===== src/rtl/lz4_sequence_encoder.sv =====
// LZ4 sequence encoder: turns (lit_len, match_len, offset, last) commands plus a literal stream
// into LZ4 bytes through one registered output stage; the token appears the cycle after accept, and out_ready stalls the whole pipe.
module lz4_sequence_encoder #(
    parameter int LEN_W = 16
) (
    input  logic             clk,
    input  logic             rst,
    input  logic             seq_valid,
    output logic             seq_ready,
    input  logic [LEN_W-1:0] seq_lit_len,
    input  logic [LEN_W-1:0] seq_match_len,
    input  logic [15:0]      seq_offset,
    input  logic             seq_last,
    input  logic             lit_valid,
    output logic             lit_ready,
    input  logic [7:0]       lit_data,
    output logic             out_valid,
    input  logic             out_ready,
    output logic [7:0]       out_data,
    output logic             out_last,
    output logic             err
);

    typedef enum logic [2:0] {
        IDLE, TOKEN, LIT_EXT, LITERALS, OFF_LO, OFF_HI, MATCH_EXT
    } state_t;

    localparam logic [LEN_W-1:0] L1   = LEN_W'(1);
    localparam logic [LEN_W-1:0] L4   = LEN_W'(4);
    localparam logic [LEN_W-1:0] L15  = LEN_W'(15);
    localparam logic [LEN_W-1:0] L255 = LEN_W'(255);

    state_t           state, state_n;
    logic [LEN_W-1:0] lit_cnt, lit_cnt_n, mlen, mlen_n, ext_rem, ext_rem_n;
    logic [15:0]      offset, offset_n;
    logic             last_q, last_n;
    logic             run;
    logic             out_valid_n, out_last_n, err_n;
    logic [7:0]       out_data_n;
    logic             can_load, accept, bad, load, emit_tok, byte_last;
    logic [7:0]       byte_dat;
    logic [3:0]       tok_hi, tok_lo;
    logic [LEN_W-1:0] c_lit, c_mlen, in_mlen;
    logic             c_last;

    assign can_load  = !out_valid || out_ready;
    assign seq_ready = run && (state == IDLE);
    assign lit_ready = (state == LITERALS) && can_load;
    assign accept    = seq_valid && seq_ready;
    assign in_mlen   = seq_match_len - L4;
    assign bad       = !seq_last && ((seq_match_len < L4) || (seq_offset == 16'd0));

    // Token fields come straight from the command when emitted on the accept cycle.
    assign c_lit  = (state == IDLE) ? seq_lit_len : lit_cnt;
    assign c_mlen = (state == IDLE) ? in_mlen     : mlen;
    assign c_last = (state == IDLE) ? seq_last    : last_q;

    always_comb begin
        state_n   = state;
        lit_cnt_n = lit_cnt;
        mlen_n    = mlen;
        ext_rem_n = ext_rem;
        offset_n  = offset;
        last_n    = last_q;
        err_n     = 1'b0;
        load      = 1'b0;
        emit_tok  = 1'b0;
        byte_dat  = 8'h00;
        byte_last = 1'b0;
        tok_hi    = (c_lit >= L15) ? 4'hF : c_lit[3:0];
        tok_lo    = c_last ? 4'h0 : ((c_mlen >= L15) ? 4'hF : c_mlen[3:0]);

        case (state)
            IDLE: begin
                if (accept) begin
                    if (bad) begin
                        err_n = 1'b1;
                    end else begin
                        lit_cnt_n = seq_lit_len;
                        mlen_n    = in_mlen;
                        offset_n  = seq_offset;
                        last_n    = seq_last;
                        if (can_load) emit_tok = 1'b1;
                        else          state_n  = TOKEN;
                    end
                end
            end
            TOKEN: begin
                if (can_load) emit_tok = 1'b1;
            end
            LIT_EXT, MATCH_EXT: begin
                if (can_load) begin
                    load = 1'b1;
                    if (ext_rem >= L255) begin
                        byte_dat  = 8'hFF;
                        ext_rem_n = ext_rem - L255;
                    end else begin
                        byte_dat  = ext_rem[7:0];
                        ext_rem_n = '0;
                        state_n   = (state == LIT_EXT) ? LITERALS : IDLE;
                    end
                end
            end
            LITERALS: begin
                if (lit_valid && lit_ready) begin
                    load      = 1'b1;
                    byte_dat  = lit_data;
                    lit_cnt_n = lit_cnt - L1;
                    if (lit_cnt == L1) begin
                        byte_last = last_q;
                        state_n   = last_q ? IDLE : OFF_LO;
                    end
                end
            end
            OFF_LO: begin
                if (can_load) begin
                    load     = 1'b1;
                    byte_dat = offset[7:0];
                    state_n  = OFF_HI;
                end
            end
            OFF_HI: begin
                if (can_load) begin
                    load     = 1'b1;
                    byte_dat = offset[15:8];
                    if (mlen >= L15) begin
                        ext_rem_n = mlen - L15;
                        state_n   = MATCH_EXT;
                    end else begin
                        state_n   = IDLE;
                    end
                end
            end
            default: state_n = IDLE;
        endcase

        if (emit_tok) begin
            load      = 1'b1;
            byte_dat  = {tok_hi, tok_lo};
            byte_last = c_last && (c_lit == '0);
            if (c_lit >= L15) begin
                ext_rem_n = c_lit - L15;
                state_n   = LIT_EXT;
            end else if (c_lit != '0) begin
                state_n = LITERALS;
            end else begin
                state_n = c_last ? IDLE : OFF_LO;
            end
        end

        out_valid_n = can_load ? load : out_valid;
        out_data_n  = load ? byte_dat : out_data;
        out_last_n  = load ? byte_last : (can_load ? 1'b0 : out_last);
    end

    always_ff @(posedge clk or negedge rst) begin
        if (!rst) state <= IDLE;
        else      state <= state_n;
    end

    always_ff @(posedge clk or negedge rst) begin
        if (!rst) begin
            run       <= 1'b0;
            lit_cnt   <= '0;
            mlen      <= '0;
            ext_rem   <= '0;
            offset    <= 16'd0;
            last_q    <= 1'b0;
            out_valid <= 1'b0;
            out_data  <= 8'h00;
            out_last  <= 1'b0;
            err       <= 1'b0;
        end else begin
            run       <= 1'b1;
            lit_cnt   <= lit_cnt_n;
            mlen      <= mlen_n;
            ext_rem   <= ext_rem_n;
            offset    <= offset_n;
            last_q    <= last_n;
            out_valid <= out_valid_n;
            out_data  <= out_data_n;
            out_last  <= out_last_n;
            err       <= err_n;
        end
    end

endmodule


===== config.mk =====
export PLATFORM = asap7
export DESIGN_NAME = lz4_sequence_encoder
export DESIGN_NICKNAME = d
export VERILOG_FILES = /design/src/rtl/lz4_sequence_encoder.sv
export SDC_FILE = /design/constraint.sdc
export NUM_CORES = 1
export LEC_CHECK = 0
export BUFFER_PORTS_ARGS = -buffer_cell BUFx2_ASAP7_75t_R
export CAP_MARGIN = 20
export CORE_AREA = 1 1 14.5 13.4
export CORNER = BC
export CTS_BUF_LIST = BUFx8_ASAP7_75t_R
export DETAILED_ROUTE_END_ITERATION = 6
export DIE_AREA = 0 0 15.5 14.4
export PLACE_DENSITY_LB_ADDON = 0.25
export SYNTH_ARGS = -nofsm -noshare
export SYNTH_HDL_FRONTEND = slang
export SYNTH_SLANG_ARGS = --single-unit

===== constraint.sdc =====
# times in ps, capacitances in fF
create_clock -name clk -period 420 [get_ports clk]
set_input_delay 42 -clock clk [delete_from_list [all_inputs] [get_ports clk]]
set_output_delay 42 -clock clk [all_outputs]
set_load 2 [all_outputs]

===== asap7_excerpts/config.mk =====
# From asap7/config.mk (excerpt)
# A value set with ?= is a default, which the design's own settings replace.
export DONT_USE_CELLS          = *x1p*_ASAP7* *xp*_ASAP7*
export DONT_USE_CELLS          += SDF* ICG*
export MIN_ROUTING_LAYER       ?= M2
export MIN_CLK_ROUTING_LAYER   ?= M4
export MAX_ROUTING_LAYER       ?= M7

===== asap7_excerpts/tech.lef =====
# From asap7/lef/asap7_tech_1x_201209.lef (excerpt)
LAYER M2
  TYPE ROUTING ;
  DIRECTION HORIZONTAL ;
  WIDTH 0.018 ;
  PITCH 0.045 0.036 ;
END M2
LAYER M3
  TYPE ROUTING ;
  DIRECTION VERTICAL ;
  PITCH 0.036 ;
  WIDTH 0.018 ;
END M3
LAYER M4
  TYPE ROUTING ;
  DIRECTION HORIZONTAL ;
  PITCH 0.048 ;
  WIDTH 0.024 ;
END M4
LAYER M5
  TYPE ROUTING ;
  DIRECTION VERTICAL ;
  PITCH 0.048 ;
  WIDTH 0.024 ;
END M5
LAYER M6
  TYPE ROUTING ;
  DIRECTION HORIZONTAL ;
  PITCH 0.064 ;
  WIDTH 0.032 ;
END M6
LAYER M7
  TYPE ROUTING ;
  DIRECTION VERTICAL ;
  PITCH 0.064 ;
  WIDTH 0.032 ;
  TYPE ROUTING ;
  DIRECTION VERTICAL ;
END M7
# From asap7/lef/asap7sc7p5t_28_R_1x_220121a.lef (excerpt)
SITE asap7sc7p5t
  CLASS CORE ;
  SIZE 0.054 BY 0.270 ;
END asap7sc7p5t

===== asap7_excerpts/setRC.tcl =====
# From asap7/setRC.tcl (excerpt)
# Resistance in kohm and capacitance in fF, per um of wire. Final timing uses extracted values instead.
set_layer_rc -layer M2 -resistance 4.62311E-02 -capacitance 1.84542E-01
set_layer_rc -layer M3 -resistance 3.63251E-02 -capacitance 1.53955E-01
set_layer_rc -layer M4 -resistance 2.03083E-02 -capacitance 1.89434E-01
set_layer_rc -layer M5 -resistance 1.93005E-02 -capacitance 1.71593E-01
set_layer_rc -layer M6 -resistance 1.18619E-02 -capacitance 1.76146E-01
set_layer_rc -layer M7 -resistance 1.25311E-02 -capacitance 1.47030E-01
set_wire_rc -signal -resistance 3.23151E-02 -capacitance 1.73323E-01
set_wire_rc -clock -resistance 5.13971E-02 -capacitance 1.44549E-01

===== asap7_excerpts/cells.lib =====
/* An excerpt, not the whole library; the values are those that the flow read. It holds, for a
   selection of cell families, the type with the most total area after synthesis of the first run.
   It also covers part of the worst setup path after synthesis of the first run. Some of that path's
   arcs have their delay table, in full. Further tables are examples, with their first few index
   points only. All files have the units and conditions of the first. Everything else is left out.
   */
/* asap7/lib/NLDM/asap7sc7p5t_AO_RVT_FF_nldm_211120.lib.gz */
library (asap7sc7p5t_AO_RVT_FF_nldm_211120) {
  delay_model : table_lookup;
  capacitive_load_unit (1,ff);
  leakage_power_unit : "1pW";
  time_unit : "1ps";
  voltage_unit : "1V";
  input_threshold_pct_fall : 50;
  input_threshold_pct_rise : 50;
  nom_temperature : 0;
  nom_voltage : 0.77;
  output_threshold_pct_fall : 50;
  output_threshold_pct_rise : 50;
  slew_lower_threshold_pct_fall : 10;
  slew_lower_threshold_pct_rise : 10;
  slew_upper_threshold_pct_fall : 90;
  slew_upper_threshold_pct_rise : 90;
  operating_conditions (PVT_0P77V_0C) {
    process : 1;
    temperature : 0;
    voltage : 0.77;
  }
  power_lut_template (power_template_7x7_x1) {
    variable_1 : input_transition_time;
    variable_2 : total_output_net_capacitance;
  }
  cell (AO21x1_ASAP7_75t_R) {
    area : 0.08748;
    leakage_power () {
      value : 82.0151;
    }
    pin (Y) {
      direction : output;
      function : "(A1 * A2) + (B)";
      internal_power () {
        related_pin : "B";
        when : "(!A1 * !A2)";
        rise_power (power_template_7x7_x1) {
          index_1 ("5, 10, 20");
          index_2 ("0.72, 1.44");
          values ( \
            "0.124563, 0.130423", \
            "0.118582, 0.123404", \
            "0.11508, 0.119451" \
          );
        }
      }
    }
    pin (A1) {
      direction : input;
      capacitance : 0.620008;
    }
    pin (A2) {
      direction : input;
      capacitance : 0.634173;
    }
    pin (B) {
      direction : input;
      capacitance : 0.634463;
    }
  }
}
/* asap7/lib/NLDM/asap7sc7p5t_INVBUF_RVT_FF_nldm_220122.lib.gz */
library (asap7sc7p5t_INVBUF_RVT_FF_nldm_211120) {
  lu_table_template (delay_template_7x7_x1) {
    variable_1 : input_net_transition;
    variable_2 : total_output_net_capacitance;
  }
  cell (BUFx2_ASAP7_75t_R) {
    area : 0.0729;
    pin (Y) {
      direction : output;
      function : "A";
      timing () {
        related_pin : "A";
        timing_sense : positive_unate;
        timing_type : combinational;
        cell_rise (delay_template_7x7_x1) {
          index_1 ("5, 10, 20, 40, 80, 160, 320");
          index_2 ("1.44, 2.88, 5.76, 11.52, 23.04, 46.08, 92.16");
          values ( \
            "12.833, 15.1458, 19.2469, 27.0069, 42.2618, 72.6543, 133.354", \
            "14.375, 16.6819, 20.7855, 28.5441, 43.7948, 74.1835, 134.892", \
            "17.1077, 19.4002, 23.4934, 31.2509, 46.5124, 76.8973, 137.61", \
            "20.8177, 23.184, 27.2907, 35.1222, 50.3904, 80.7705, 141.482", \
            "25.6039, 28.1015, 32.3042, 40.0777, 55.4388, 85.8452, 146.558", \
            "31.6728, 34.398, 38.8072, 46.5747, 61.8341, 92.0182, 152.527", \
            "38.4882, 41.6179, 46.4592, 54.3858, 69.8277, 100.137, 160.306" \
          );
        }
      }
    }
    pin (A) {
      direction : input;
      capacitance : 0.577042;
    }
  }
}
/* asap7/lib/NLDM/asap7sc7p5t_OA_RVT_FF_nldm_211120.lib.gz */
library (asap7sc7p5t_OA_RVT_FF_nldm_211120) {
  cell (OA21x2_ASAP7_75t_R) {
    area : 0.10206;
    leakage_power () {
      value : 118.393;
    }
    pin (Y) {
      direction : output;
      function : "(A1 * B) + (A2 * B)";
    }
    pin (A1) {
      direction : input;
      capacitance : 0.618357;
    }
    pin (A2) {
      direction : input;
      capacitance : 0.64849;
    }
    pin (B) {
      direction : input;
      capacitance : 0.636321;
    }
  }
}
/* asap7/lib/NLDM/asap7sc7p5t_SIMPLE_RVT_FF_nldm_211120.lib.gz */
library (asap7sc7p5t_SIMPLE_RVT_FF_nldm_250407) {
  lu_table_template (delay_template_7x7) {
    variable_1 : input_net_transition;
    variable_2 : total_output_net_capacitance;
  }
  cell (AND5x1_ASAP7_75t_R) {
    area : 0.11664;
    pin (Y) {
      direction : output;
      function : "(A * B * C * D * E)";
      timing () {
        related_pin : "B";
        timing_sense : positive_unate;
        timing_type : combinational;
        cell_fall (delay_template_7x7) {
          index_1 ("5, 10, 20, 40, 80, 160, 320");
          index_2 ("5.76, 11.52, 23.04, 46.08, 92.16, 184.32, 368.64");
          values ( \
            "26.2558, 39.6403, 66.2557, 119.491, 225.896, 438.66, 864.221", \
            "28.0011, 41.3929, 68.0128, 121.248, 227.636, 440.418, 865.937", \
            "31.2424, 44.6321, 71.2756, 124.526, 230.885, 443.689, 869.241", \
            "36.1898, 49.6001, 76.2521, 129.475, 235.871, 448.601, 874.169", \
            "42.964, 56.4049, 83.0857, 136.298, 242.744, 455.491, 881.124", \
            "52.4327, 65.8975, 92.5747, 145.817, 252.199, 465.069, 890.685", \
            "65.6329, 79.2526, 105.975, 159.234, 265.634, 478.262, 903.733" \
          );
        }
      }
    }
    pin (A) {
      direction : input;
      capacitance : 0.565781;
    }
    pin (B) {
      direction : input;
      capacitance : 0.521039;
    }
    pin (C) {
      direction : input;
      capacitance : 0.519626;
    }
    pin (D) {
      direction : input;
      capacitance : 0.519304;
    }
    pin (E) {
      direction : input;
      capacitance : 0.560405;
    }
  }
  cell (NOR2x1_ASAP7_75t_R) {
    area : 0.08748;
    cell_leakage_power : 45.8729;
    leakage_power () {
      value : 45.8729;
    }
    pin (Y) {
      direction : output;
      function : "(!A * !B)";
    }
    pin (A) {
      direction : input;
      capacitance : 1.08944;
    }
    pin (B) {
      direction : input;
      capacitance : 1.10419;
    }
  }
  cell (XNOR2x2_ASAP7_75t_R) {
    area : 0.16038;
    cell_leakage_power : 154.365;
    leakage_power () {
      value : 154.365;
    }
    pin (Y) {
      direction : output;
      function : "(A * B) + (!A * !B)";
    }
    pin (A) {
      direction : input;
      capacitance : 1.08224;
    }
    pin (B) {
      direction : input;
      capacitance : 1.01434;
    }
  }
}
/* asap7/lib/NLDM/asap7sc7p5t_SEQ_RVT_FF_nldm_220123.lib */
library (asap7sc7p5t_SEQ_RVT_FF_nldm_220123) {
  power_lut_template (passive_power_template_7x1) {
    variable_1 : input_transition_time;
  }
  cell (DFFASRHQNx1_ASAP7_75t_R) {
    area : 0.37908;
    leakage_power () {
      value : 190.671;
    }
    pin (QN) {
      direction : output;
      function : "IQN";
    }
    pin (CLK) {
      direction : input;
      capacitance : 0.503152;
      internal_power () {
        when : "(!D * !RESETN * !SETN * !QN)";
        rise_power (passive_power_template_7x1) {
          index_1 ("5, 10, 20");
          values ( \
            "0.3345, 0.32966, 0.324972" \
          );
        }
      }
    }
    pin (D) {
      direction : input;
      capacitance : 0.623429;
    }
    pin (RESETN) {
      direction : input;
      capacitance : 0.802909;
    }
    pin (SETN) {
      direction : input;
      capacitance : 1.16446;
    }
    ff (IQN,IQNN) {
      clear : "!SETN";
      clocked_on : "CLK";
      next_state : "!D";
      preset : "!RESETN";
    }
  }
}

### Use of the excerpt's cells after synthesis of the first run

Instances and area
* DFFASRHQNx1: count 80, area 30.326 um^2
* AO21x1: count 69, area 6.036 um^2
* NOR2x1: count 45, area 3.937 um^2
* XNOR2x2: count 21, area 3.368 um^2
* OA21x2: count 32, area 3.266 um^2
* BUFx2: count 35, area 2.552 um^2
* AND5x1: count 12, area 1.400 um^2
* types not in the excerpt (40): count 417, area 43.550 um^2
* all cells: count 711, area 94.435 um^2

### Cell delays on the worst setup path before layout of the first run

No wires, ideal clock.

* kind: reg-to-reg
* clock arrival at the launching flip-flop: 0.0 ps

Arc by arc
* DFFASRHQNx1: pins CLK to QN, edges rise to fall, input slew 0.0 ps, load capacitance 4.41 fF, cell delay 50.3 ps, arrival at the output 50.3 ps
* BUFx2: pins A to Y, edges fall to fall, input slew 34.1 ps, load capacitance 6.31 fF, cell delay 28.4 ps, arrival at the output 78.7 ps
* AND5x1: pins B to Y, edges fall to fall, input slew 19.2 ps, load capacitance 0.63 fF, cell delay 19.1 ps, arrival at the output 97.8 ps
* AO21x1: pins B to Y, edges fall to fall, input slew 6.5 ps, load capacitance 4.44 fF, cell delay 25.0 ps, arrival at the output 122.8 ps
* NAND3x1: pins C to Y, edges fall to rise, input slew 24.9 ps, load capacitance 1.71 fF, cell delay 20.3 ps, arrival at the output 143.1 ps
* BUFx2: pins A to Y, edges rise to rise, input slew 23.2 ps, load capacitance 6.90 fF, cell delay 25.6 ps, arrival at the output 168.7 ps
* AND5x1: pins B to Y, edges rise to rise, input slew 23.5 ps, load capacitance 1.55 fF, cell delay 32.5 ps, arrival at the output 201.2 ps
* XNOR2x2: pins B to Y, edges rise to rise, input slew 17.9 ps, load capacitance 0.56 fF, cell delay 22.5 ps, arrival at the output 223.6 ps
* OA22x2: pins B1 to Y, edges rise to rise, input slew 6.5 ps, load capacitance 0.62 fF, cell delay 15.7 ps, arrival at the output 239.3 ps

* arrival: 239.3 ps
* required time: 405.3 ps
* path slack: 166.0 ps

==> key figures, run 1 <==
Status
  • Status: complete, no violations

Place
  • Dpl cells: 915
  • Detailed Place HPWL: 1.70 mm
  • PortBufs: 74
  • GPL Wtd Cong: 0.611

CTS
  • Num CTS Buffers: 9
  • Hold_buf cts: 0
  • Skew-Pair Late Insertion Delay: 43 ps
  • CTS resizes: 0
  • Post-CTS Setup Repair Bufs: 0
  • Clock tree buffer depth: 2
  • Clk slew on worst S/H paths: 13 ps
  • H-tree levels: 3
  • CTS root buf: BUFx8
  • CTS tree: done
  • Clock sink count: 80

Floorplan
  • Die height: 14.4 um
  • Die footprint: 223 um2
  • FP Rows: 45
  • Ports: 75
  • Initial Util: 57.8%
  • Die Span X: 15.5 um
  • Total core area: 163 um2

STA
  • RSZ-0062 raised after global routing: no
  • Worst-margin pin slew: 195 ps
  • Final hold vios: 0
  • Final slew viol count: 0
  • Clock Skew: 3.07 ps
  • Tmin final: 365 ps
  • TNS Setup: 0 ps
  • Period utilisation layout: 86.9%
  • FMAX: 2740 MHz
  • Setup Viol. Count Final: 0
  • Worst slew margin: 38.9%

Global route
  • Grt total ovfl: 0
  • Largest net degree at the start of global routing: 48
  • GRT Total Usage: 12.1%
  • Number of global-route vias before repair: 6935
  • Wire length of the first global-routing pass: 3.52 mm

Logic synthesis
  • Seq cells post-synth: 80
  • Yosys top cell area share: 32.1%
  • Mapped Cells: 711
  • Yosys top cell by area: DFFASRHQNx1
  • Top-count cell post-synth: DFFASRHQNx1
  • Top post-synthesis cells by count: 80 x DFFASRHQNx1, 69 x AO21x1, 57 x INVx1
  • Post-synth cell types: 47
  • Mean post-synth cell area: 0.133 um2
  • Yosys warning total: 1
  • Sequential element share of the synthesized area: 32.1%
  • Post-synth ARST share: 100%
  • Synthesized area: 94.4 um2
  • Top_reg_cell synth: DFFASRHQNx1
  • Leading post-synthesis cells by cell area: DFFASRHQNx1 32%, AO21x1 6.4%, NOR2x1 4.2%

Worst setup path
  • Setup CP Type: flip-flop to flip-flop
  • Reg2Reg Depth: 7
  • Worst Path Required: 448 ps
  • Reg-to-Reg Start: state[1]$_DFFE_PN0P_
  • Internal reg-to-reg setup slack: 55 ps
  • Worst path cell trace: NAND3x1, BUFx3, OR3x1, AOI211x1, AND4x2, NOR2x2, OA31x2
  • Arrival @ worst endpoint: 393 ps
  • Crit-path max cell delay: 74 ps
  • Crit path buffers/inverters: 1
  • Crit. End Element: flip-flop
  • Startpoint types: flip-flop
  • Critical path's top delay family: simple AND/OR/NAND/NOR gates
  • Reg2reg end: ext_rem[1]$_DFF_PN0_
  • Max Fanout on Critical Path: 16
  • Slowest cell on the critical path: DFFASRHQNx1

Drt
  • DR vias: 7822
  • Top layer in use: M5
  • Routed Antenna Nets: 0
  • WL/cell: 2.38 um
  • Final wirelength: 2.22 mm
  • DRT M2 WL: 763 um
  • 1st-iter DRT viols: 301
  • DR WL M4: 353 um
  • Vias/cell: 8.40
  • DRC: 0
  • Routed M3 length: 1.04 mm
  • First-pass iteration count of the detailed router: 6

Finish
  • Antenna cells: 0
  • Non-Filler Instances: 931
  • Seq. cell area: 30.3 um2
  • Share of cells above drive strength 1: 30.1%
  • Net count reported at finish: 898
  • Filler cells: 872
  • Area Growth Syn to Fin: 11.2%
  • Multi-input combinational cell area: 57.4 um2

Power
  • Sw Share: 43.9%
  • Sw Pwr: 0.000995 W
  • P_leak: 53.5 nW
  • Combinational Power Share: 59.9%
  • VDD IR max: 5.03 mV
  • Internal: 0.00127 W
  • Reg power frac: 30.4%
  • Pwr Density: 21600 mW/mm2
  • Clock power frac: 9.7%

Worst hold path
  • Hold Crit Class: input port to flip-flop
  • Hold path depth: 2
  • Hold Path End: offset[3]$_DFFE_PN0P_
  • Hold Startpoint: seq_offset[3]

Job
  • Max cap viols: 0
==> cell families after synthesis <==
| group | count (synthesis) | share of synthesized area, % |
|---|---|---|
| AND/OR/NAND/NOR | 238 | 23.8 |
| other | 1 | 0.0463 |
| buffers and inverters | 107 | 7.04 |
| XOR/XNOR | 29 | 4.93 |
| flip-flops | 80 | 32.1 |
| AO/OA/AOI/OAI | 256 | 32.1 |
==> power by group through the flow <==
stage	Clock (W)	Combinational, W	Sequential [W]
after floorplan	0	0.00127	0.000628
after detailed placement	0	0.00134	0.000692
after global placement	0	0.00133	0.000687
after CTS	0.000221	0.00135	0.000686
final	0.000221	0.00136	0.000690
after global routing	0.000230	0.00141	0.000698
==> layout make-up <==
class                   count  area share (%)
multi-input cells         523            54.7
clock buffers               9            1.50
tie cells                  81            3.37
repair buffers             84            5.97
well taps                  90            2.50
inverters                  57            2.37
clock inverters             7           0.722
flip-flops and latches     80            28.9
==> stage by stage <==
| step | total power, W | area, um2 | hold slack, ps | util (%) | worst slack, ps |
|---|---|---|---|---|---|
| after global placement | 0.00201 | 103 | 38.4 | 62.8 | 75.3 |
| after detailed placement | 0.00203 | 103 | 39.4 | 62.8 | 66.5 |
| after floorplan | 0.00189 | 97.9 | 25.1 | - | 166 |
| after global routing | 0.00233 | 105 | 11.2 | 64.3 | 46.6 |
| final | 0.00227 | 105 | 12.5 | 64.3 | 55.2 |
| after CTS | 0.00225 | 105 | 11.8 | 64.3 | 64.8 |
==> registers in the layout, summed over array words and instances, names as in the netlist, 3 cells and up <==
name      flops
mlen         16
ext_rem      16
offset       16
lit_cnt      16
out_data      8
state         3
==> layout by cell type (no fill, tap or decap), types with 10 or more instances in the layout <==
cell type / instances
TIEHIx1: 81
DFFASRHQNx1: 80
BUFx2: 74
AO21x1: 69
INVx1: 57
NOR2x1: 45
AND2x2: 34
NAND2x1: 32
OA21x2: 32
OR3x1: 28
AOI21x1: 28
AND3x1: 26
XNOR2x2: 21
AND4x1: 20
OAI22x1: 19
OR4x1: 18
OA211x2: 17
OAI21x1: 16
AND5x1: 12
AO32x1: 12
OA22x2: 11
AO22x1: 11
AOI22x1: 10
BUFx3: 10
==> layer usage <==
| metal | vias to the layer above | global-route usage (%) |
|---|---|---|
| M6 | 0 | 0 |
| M1 | 2792 | - |
| M2 | 4223 | 29.5 |
| M3 | 727 | 23.1 |
| M4 | 80 | 3.49 |
| M7 | - | 0 |
| M5 | 0 | 2.81 |
==> worst register-to-register path: cells and delay by family, from the launching register on <==
family          cells  stage delay, ps
simple gates        4             167
compound gates      2              75
flops               1              74
buf+inv             1              36
==> how the worst max path moves through the flow <==
stage                                    start  depth (start not counted)               endpoint  slack (ps)
after floorplan           state[1]$_DFFE_PN0P_                          8  ext_rem[14]$_DFF_PN0_         166
after global placement    state[1]$_DFFE_PN0P_                          7   ext_rem[1]$_DFF_PN0_          75
after detailed placement  state[1]$_DFFE_PN0P_                          7   ext_rem[1]$_DFF_PN0_          67
after CTS                 state[1]$_DFFE_PN0P_                          7   ext_rem[1]$_DFF_PN0_          65
after global routing      state[1]$_DFFE_PN0P_                          7   ext_rem[1]$_DFF_PN0_          47
final                     state[1]$_DFFE_PN0P_                          7   ext_rem[1]$_DFF_PN0_          55
No activity file was read; power rests on OpenSTA's default activity.
==> inputs of run 2 (changes only) <==
--- a/config.mk
+++ b/config.mk
@@ -7,11 +7,11 @@
 export LEC_CHECK = 0
 export BUFFER_PORTS_ARGS = -buffer_cell BUFx2_ASAP7_75t_R
 export CAP_MARGIN = 20
-export CORE_AREA = 1 1 14.5 13.4
+export CORE_AREA = 1 1 15 13.8
 export CORNER = BC
 export CTS_BUF_LIST = BUFx8_ASAP7_75t_R
 export DETAILED_ROUTE_END_ITERATION = 6
-export DIE_AREA = 0 0 15.5 14.4
+export DIE_AREA = 0 0 16 14.8
 export PLACE_DENSITY_LB_ADDON = 0.25
 export SYNTH_ARGS = -nofsm -noshare
 export SYNTH_HDL_FRONTEND = slang
==> key figures, run 2 (synthesis results as in run 1) <==
CTS
  • Post-CTS Setup Repair Bufs: 0
  • CTS root buf: BUFx8
  • CTS resizes: 0
  • Skew-Pair Late Insertion Delay: 42 ps
  • Hold_buf cts: 0
  • Clock tree buffer depth: 2
  • CTS tree: done
  • H-tree levels: 3
  • Clock sink count: 80
  • Num CTS Buffers: 9
  • Clk slew on worst S/H paths: 13 ps

STA
  • Tmin final: 347 ps
  • RSZ-0062 raised after global routing: no
  • Period utilisation layout: 82.6%
  • FMAX: 2880 MHz
  • Final hold vios: 0
  • Setup Viol. Count Final: 0
  • Clock Skew: 2.82 ps
  • Worst slew margin: 49.2%
  • TNS Setup: 0 ps
  • Final slew viol count: 0
  • Worst hold slack: 12.4 ps
  • Worst-margin pin slew: 163 ps

Worst setup path
  • Crit-path max cell delay: 75 ps
  • Reg2reg end: lit_cnt[0]$_DFFE_PN0P_
  • Max Fanout on Critical Path: 31
  • Internal reg-to-reg setup slack: 73 ps
  • Worst path cell trace: NAND3x1, BUFx3, OR3x1, AO21x2, NAND2x1, OA211x2
  • Setup CP Type: flip-flop to flip-flop
  • Crit. End Element: flip-flop
  • Slowest cell on the critical path: DFFASRHQNx1
  • Startpoint types: flip-flop
  • Reg2Reg Depth: 6
  • Reg-to-Reg Start: state[1]$_DFFE_PN0P_
  • Worst Path Required: 448 ps
  • Arrival @ worst endpoint: 375 ps

Floorplan
  • Die height: 14.8 um
  • Total core area: 177 um2
  • Die footprint: 237 um2
  • Ports: 75
  • Die Span X: 16 um
  • FP Rows: 47
  • Initial Util: 53.4%

Place
  • Detailed Place HPWL: 1.75 mm
  • Dpl cells: 919
  • Placement-stage cell area: 103 um2
  • PortBufs: 74
  • GPL Wtd Cong: 0.619

Global route
  • GR Util M4: 2.87%
  • Wire length of the first global-routing pass: 3.50 mm
  • Grt total ovfl: 0
  • M3 GRT Util: 22.6%
  • Number of global-route vias before repair: 6842
  • GRT Total Usage: 11.6%
  • Most used routing layer: M2
  • Largest net degree at the start of global routing: 43
  • Grt M2 use: 27.9%

Power
  • Internal: 0.00129 W
  • Combinational Power Share: 59.9%
  • Sw Pwr: 0.000983 W
  • Reg power frac: 30.1%
  • Sw Share: 43.3%
  • Pwr Density: 21600 mW/mm2
  • Clock power frac: 9.9%
  • P_leak: 53.6 nW
  • VDD IR max: 5.17 mV

Drt
  • DRC: 0
  • Vias/cell: 8.24
  • First-pass iteration count of the detailed router: 4
  • Final wirelength: 2.27 mm
  • Routed Antenna Nets: 0
  • WL/cell: 2.43 um
  • 1st-iter DRT viols: 254
  • DR vias: 7698

Finish
  • Seq. cell area: 30.3 um2
  • Multi-input combinational cell area: 57.4 um2
  • Most frequent cells in the layout: 81 x TIEHIx1, 80 x DFFASRHQNx1, 74 x BUFx2, 69 x AO21x1, 58 x INVx1
  • Core Util, Final: 59.4%
  • Net count reported at finish: 898
  • Non-Filler Instances: 934
  • Commonest non-fill, non-tap cell in the layout: TIEHIx1
  • Filler cells: 957
  • Share of cells above drive strength 1: 29.9%
  • Final Cell Area: 105 um2
  • Area Growth Syn to Fin: 11.2%
  • Antenna cells: 0

Job
  • Max cap viols: 0

Worst hold path
  • Hold Startpoint: seq_offset[1]
  • Hold Path End: offset[1]$_DFFE_PN0P_
  • Hold path depth: 2
  • Hold Crit Class: input port to flip-flop

Status
  • Status: complete, no violations
-- run 2: cell count changes in the layout (fill, tap and decap cells not counted), sizes merged --
cell,previous run,this run
BUF,93,95
INV,63,61
CKINVDC,1,0
-- run 2: power by group through the flow --
stage          sequential [W]  combinational [W]  clock [W]
6_report             0.000684            0.00136   0.000226
5_1_grt              0.000694            0.00141   0.000235
4_1_cts              0.000682            0.00135   0.000227
3_5_place_dp         0.000688            0.00135          0
3_3_place_gp         0.000684            0.00133          0
2_1_floorplan        0.000628            0.00127          0
-- run 2: stage by stage --
stage               setup slack [ps]  total power (W)
finish                          73.1          0.00227
global route                    61.9          0.00234
CTS                             75.2          0.00226
detailed placement              76.8          0.00204
global placement                83.1          0.00202
floorplan                        166          0.00189
-- run 2: worst max path at each step --
stage / startpoint / slack, ps / cells past startpoint / end
floorplan: state[1]$_DFFE_PN0P_ / 166 / 8 / ext_rem[14]$_DFF_PN0_
global placement: state[1]$_DFFE_PN0P_ / 83 / 6 / lit_cnt[0]$_DFFE_PN0P_
detailed placement: state[1]$_DFFE_PN0P_ / 77 / 6 / lit_cnt[0]$_DFFE_PN0P_
CTS: state[1]$_DFFE_PN0P_ / 75 / 6 / lit_cnt[0]$_DFFE_PN0P_
global route: state[1]$_DFFE_PN0P_ / 62 / 6 / lit_cnt[9]$_DFFE_PN0P_
finish: state[1]$_DFFE_PN0P_ / 73 / 6 / lit_cnt[0]$_DFFE_PN0P_
-- run 2: worst max-delay path, delay by kind of cell (launching register included) --
family / cells / cell delay [ps]
AO/OA/AOI/OAI: 2 / 83
buffers and inverters: 1 / 36
flip-flops: 1 / 75
AND/OR/NAND/NOR: 3 / 135
-- run 2: cell type report --
type                            instances  area share (%)
Clock buffer                           11            1.83
Timing Repair Buffer                   84            6.03
Clock inverter                          4           0.236
Multi-Input combinational cell        523            54.7
Sequential cell                        80            28.9
Inverter                               57            2.37
Tap cell                               94            2.61
Tie cell                               81            3.37
-- run 2: metal layers --
metal / vias to the layer above / share of wire (%) / wire [um]
M1: 2791 / - / -
M2: 4227 / 36 / 825
M3: 609 / 48 / 1090
M4: 71 / 13 / 285
M5: 0 / 3.0 / 69
M6: 0 / 0 / 0
M7: - / 0 / 0
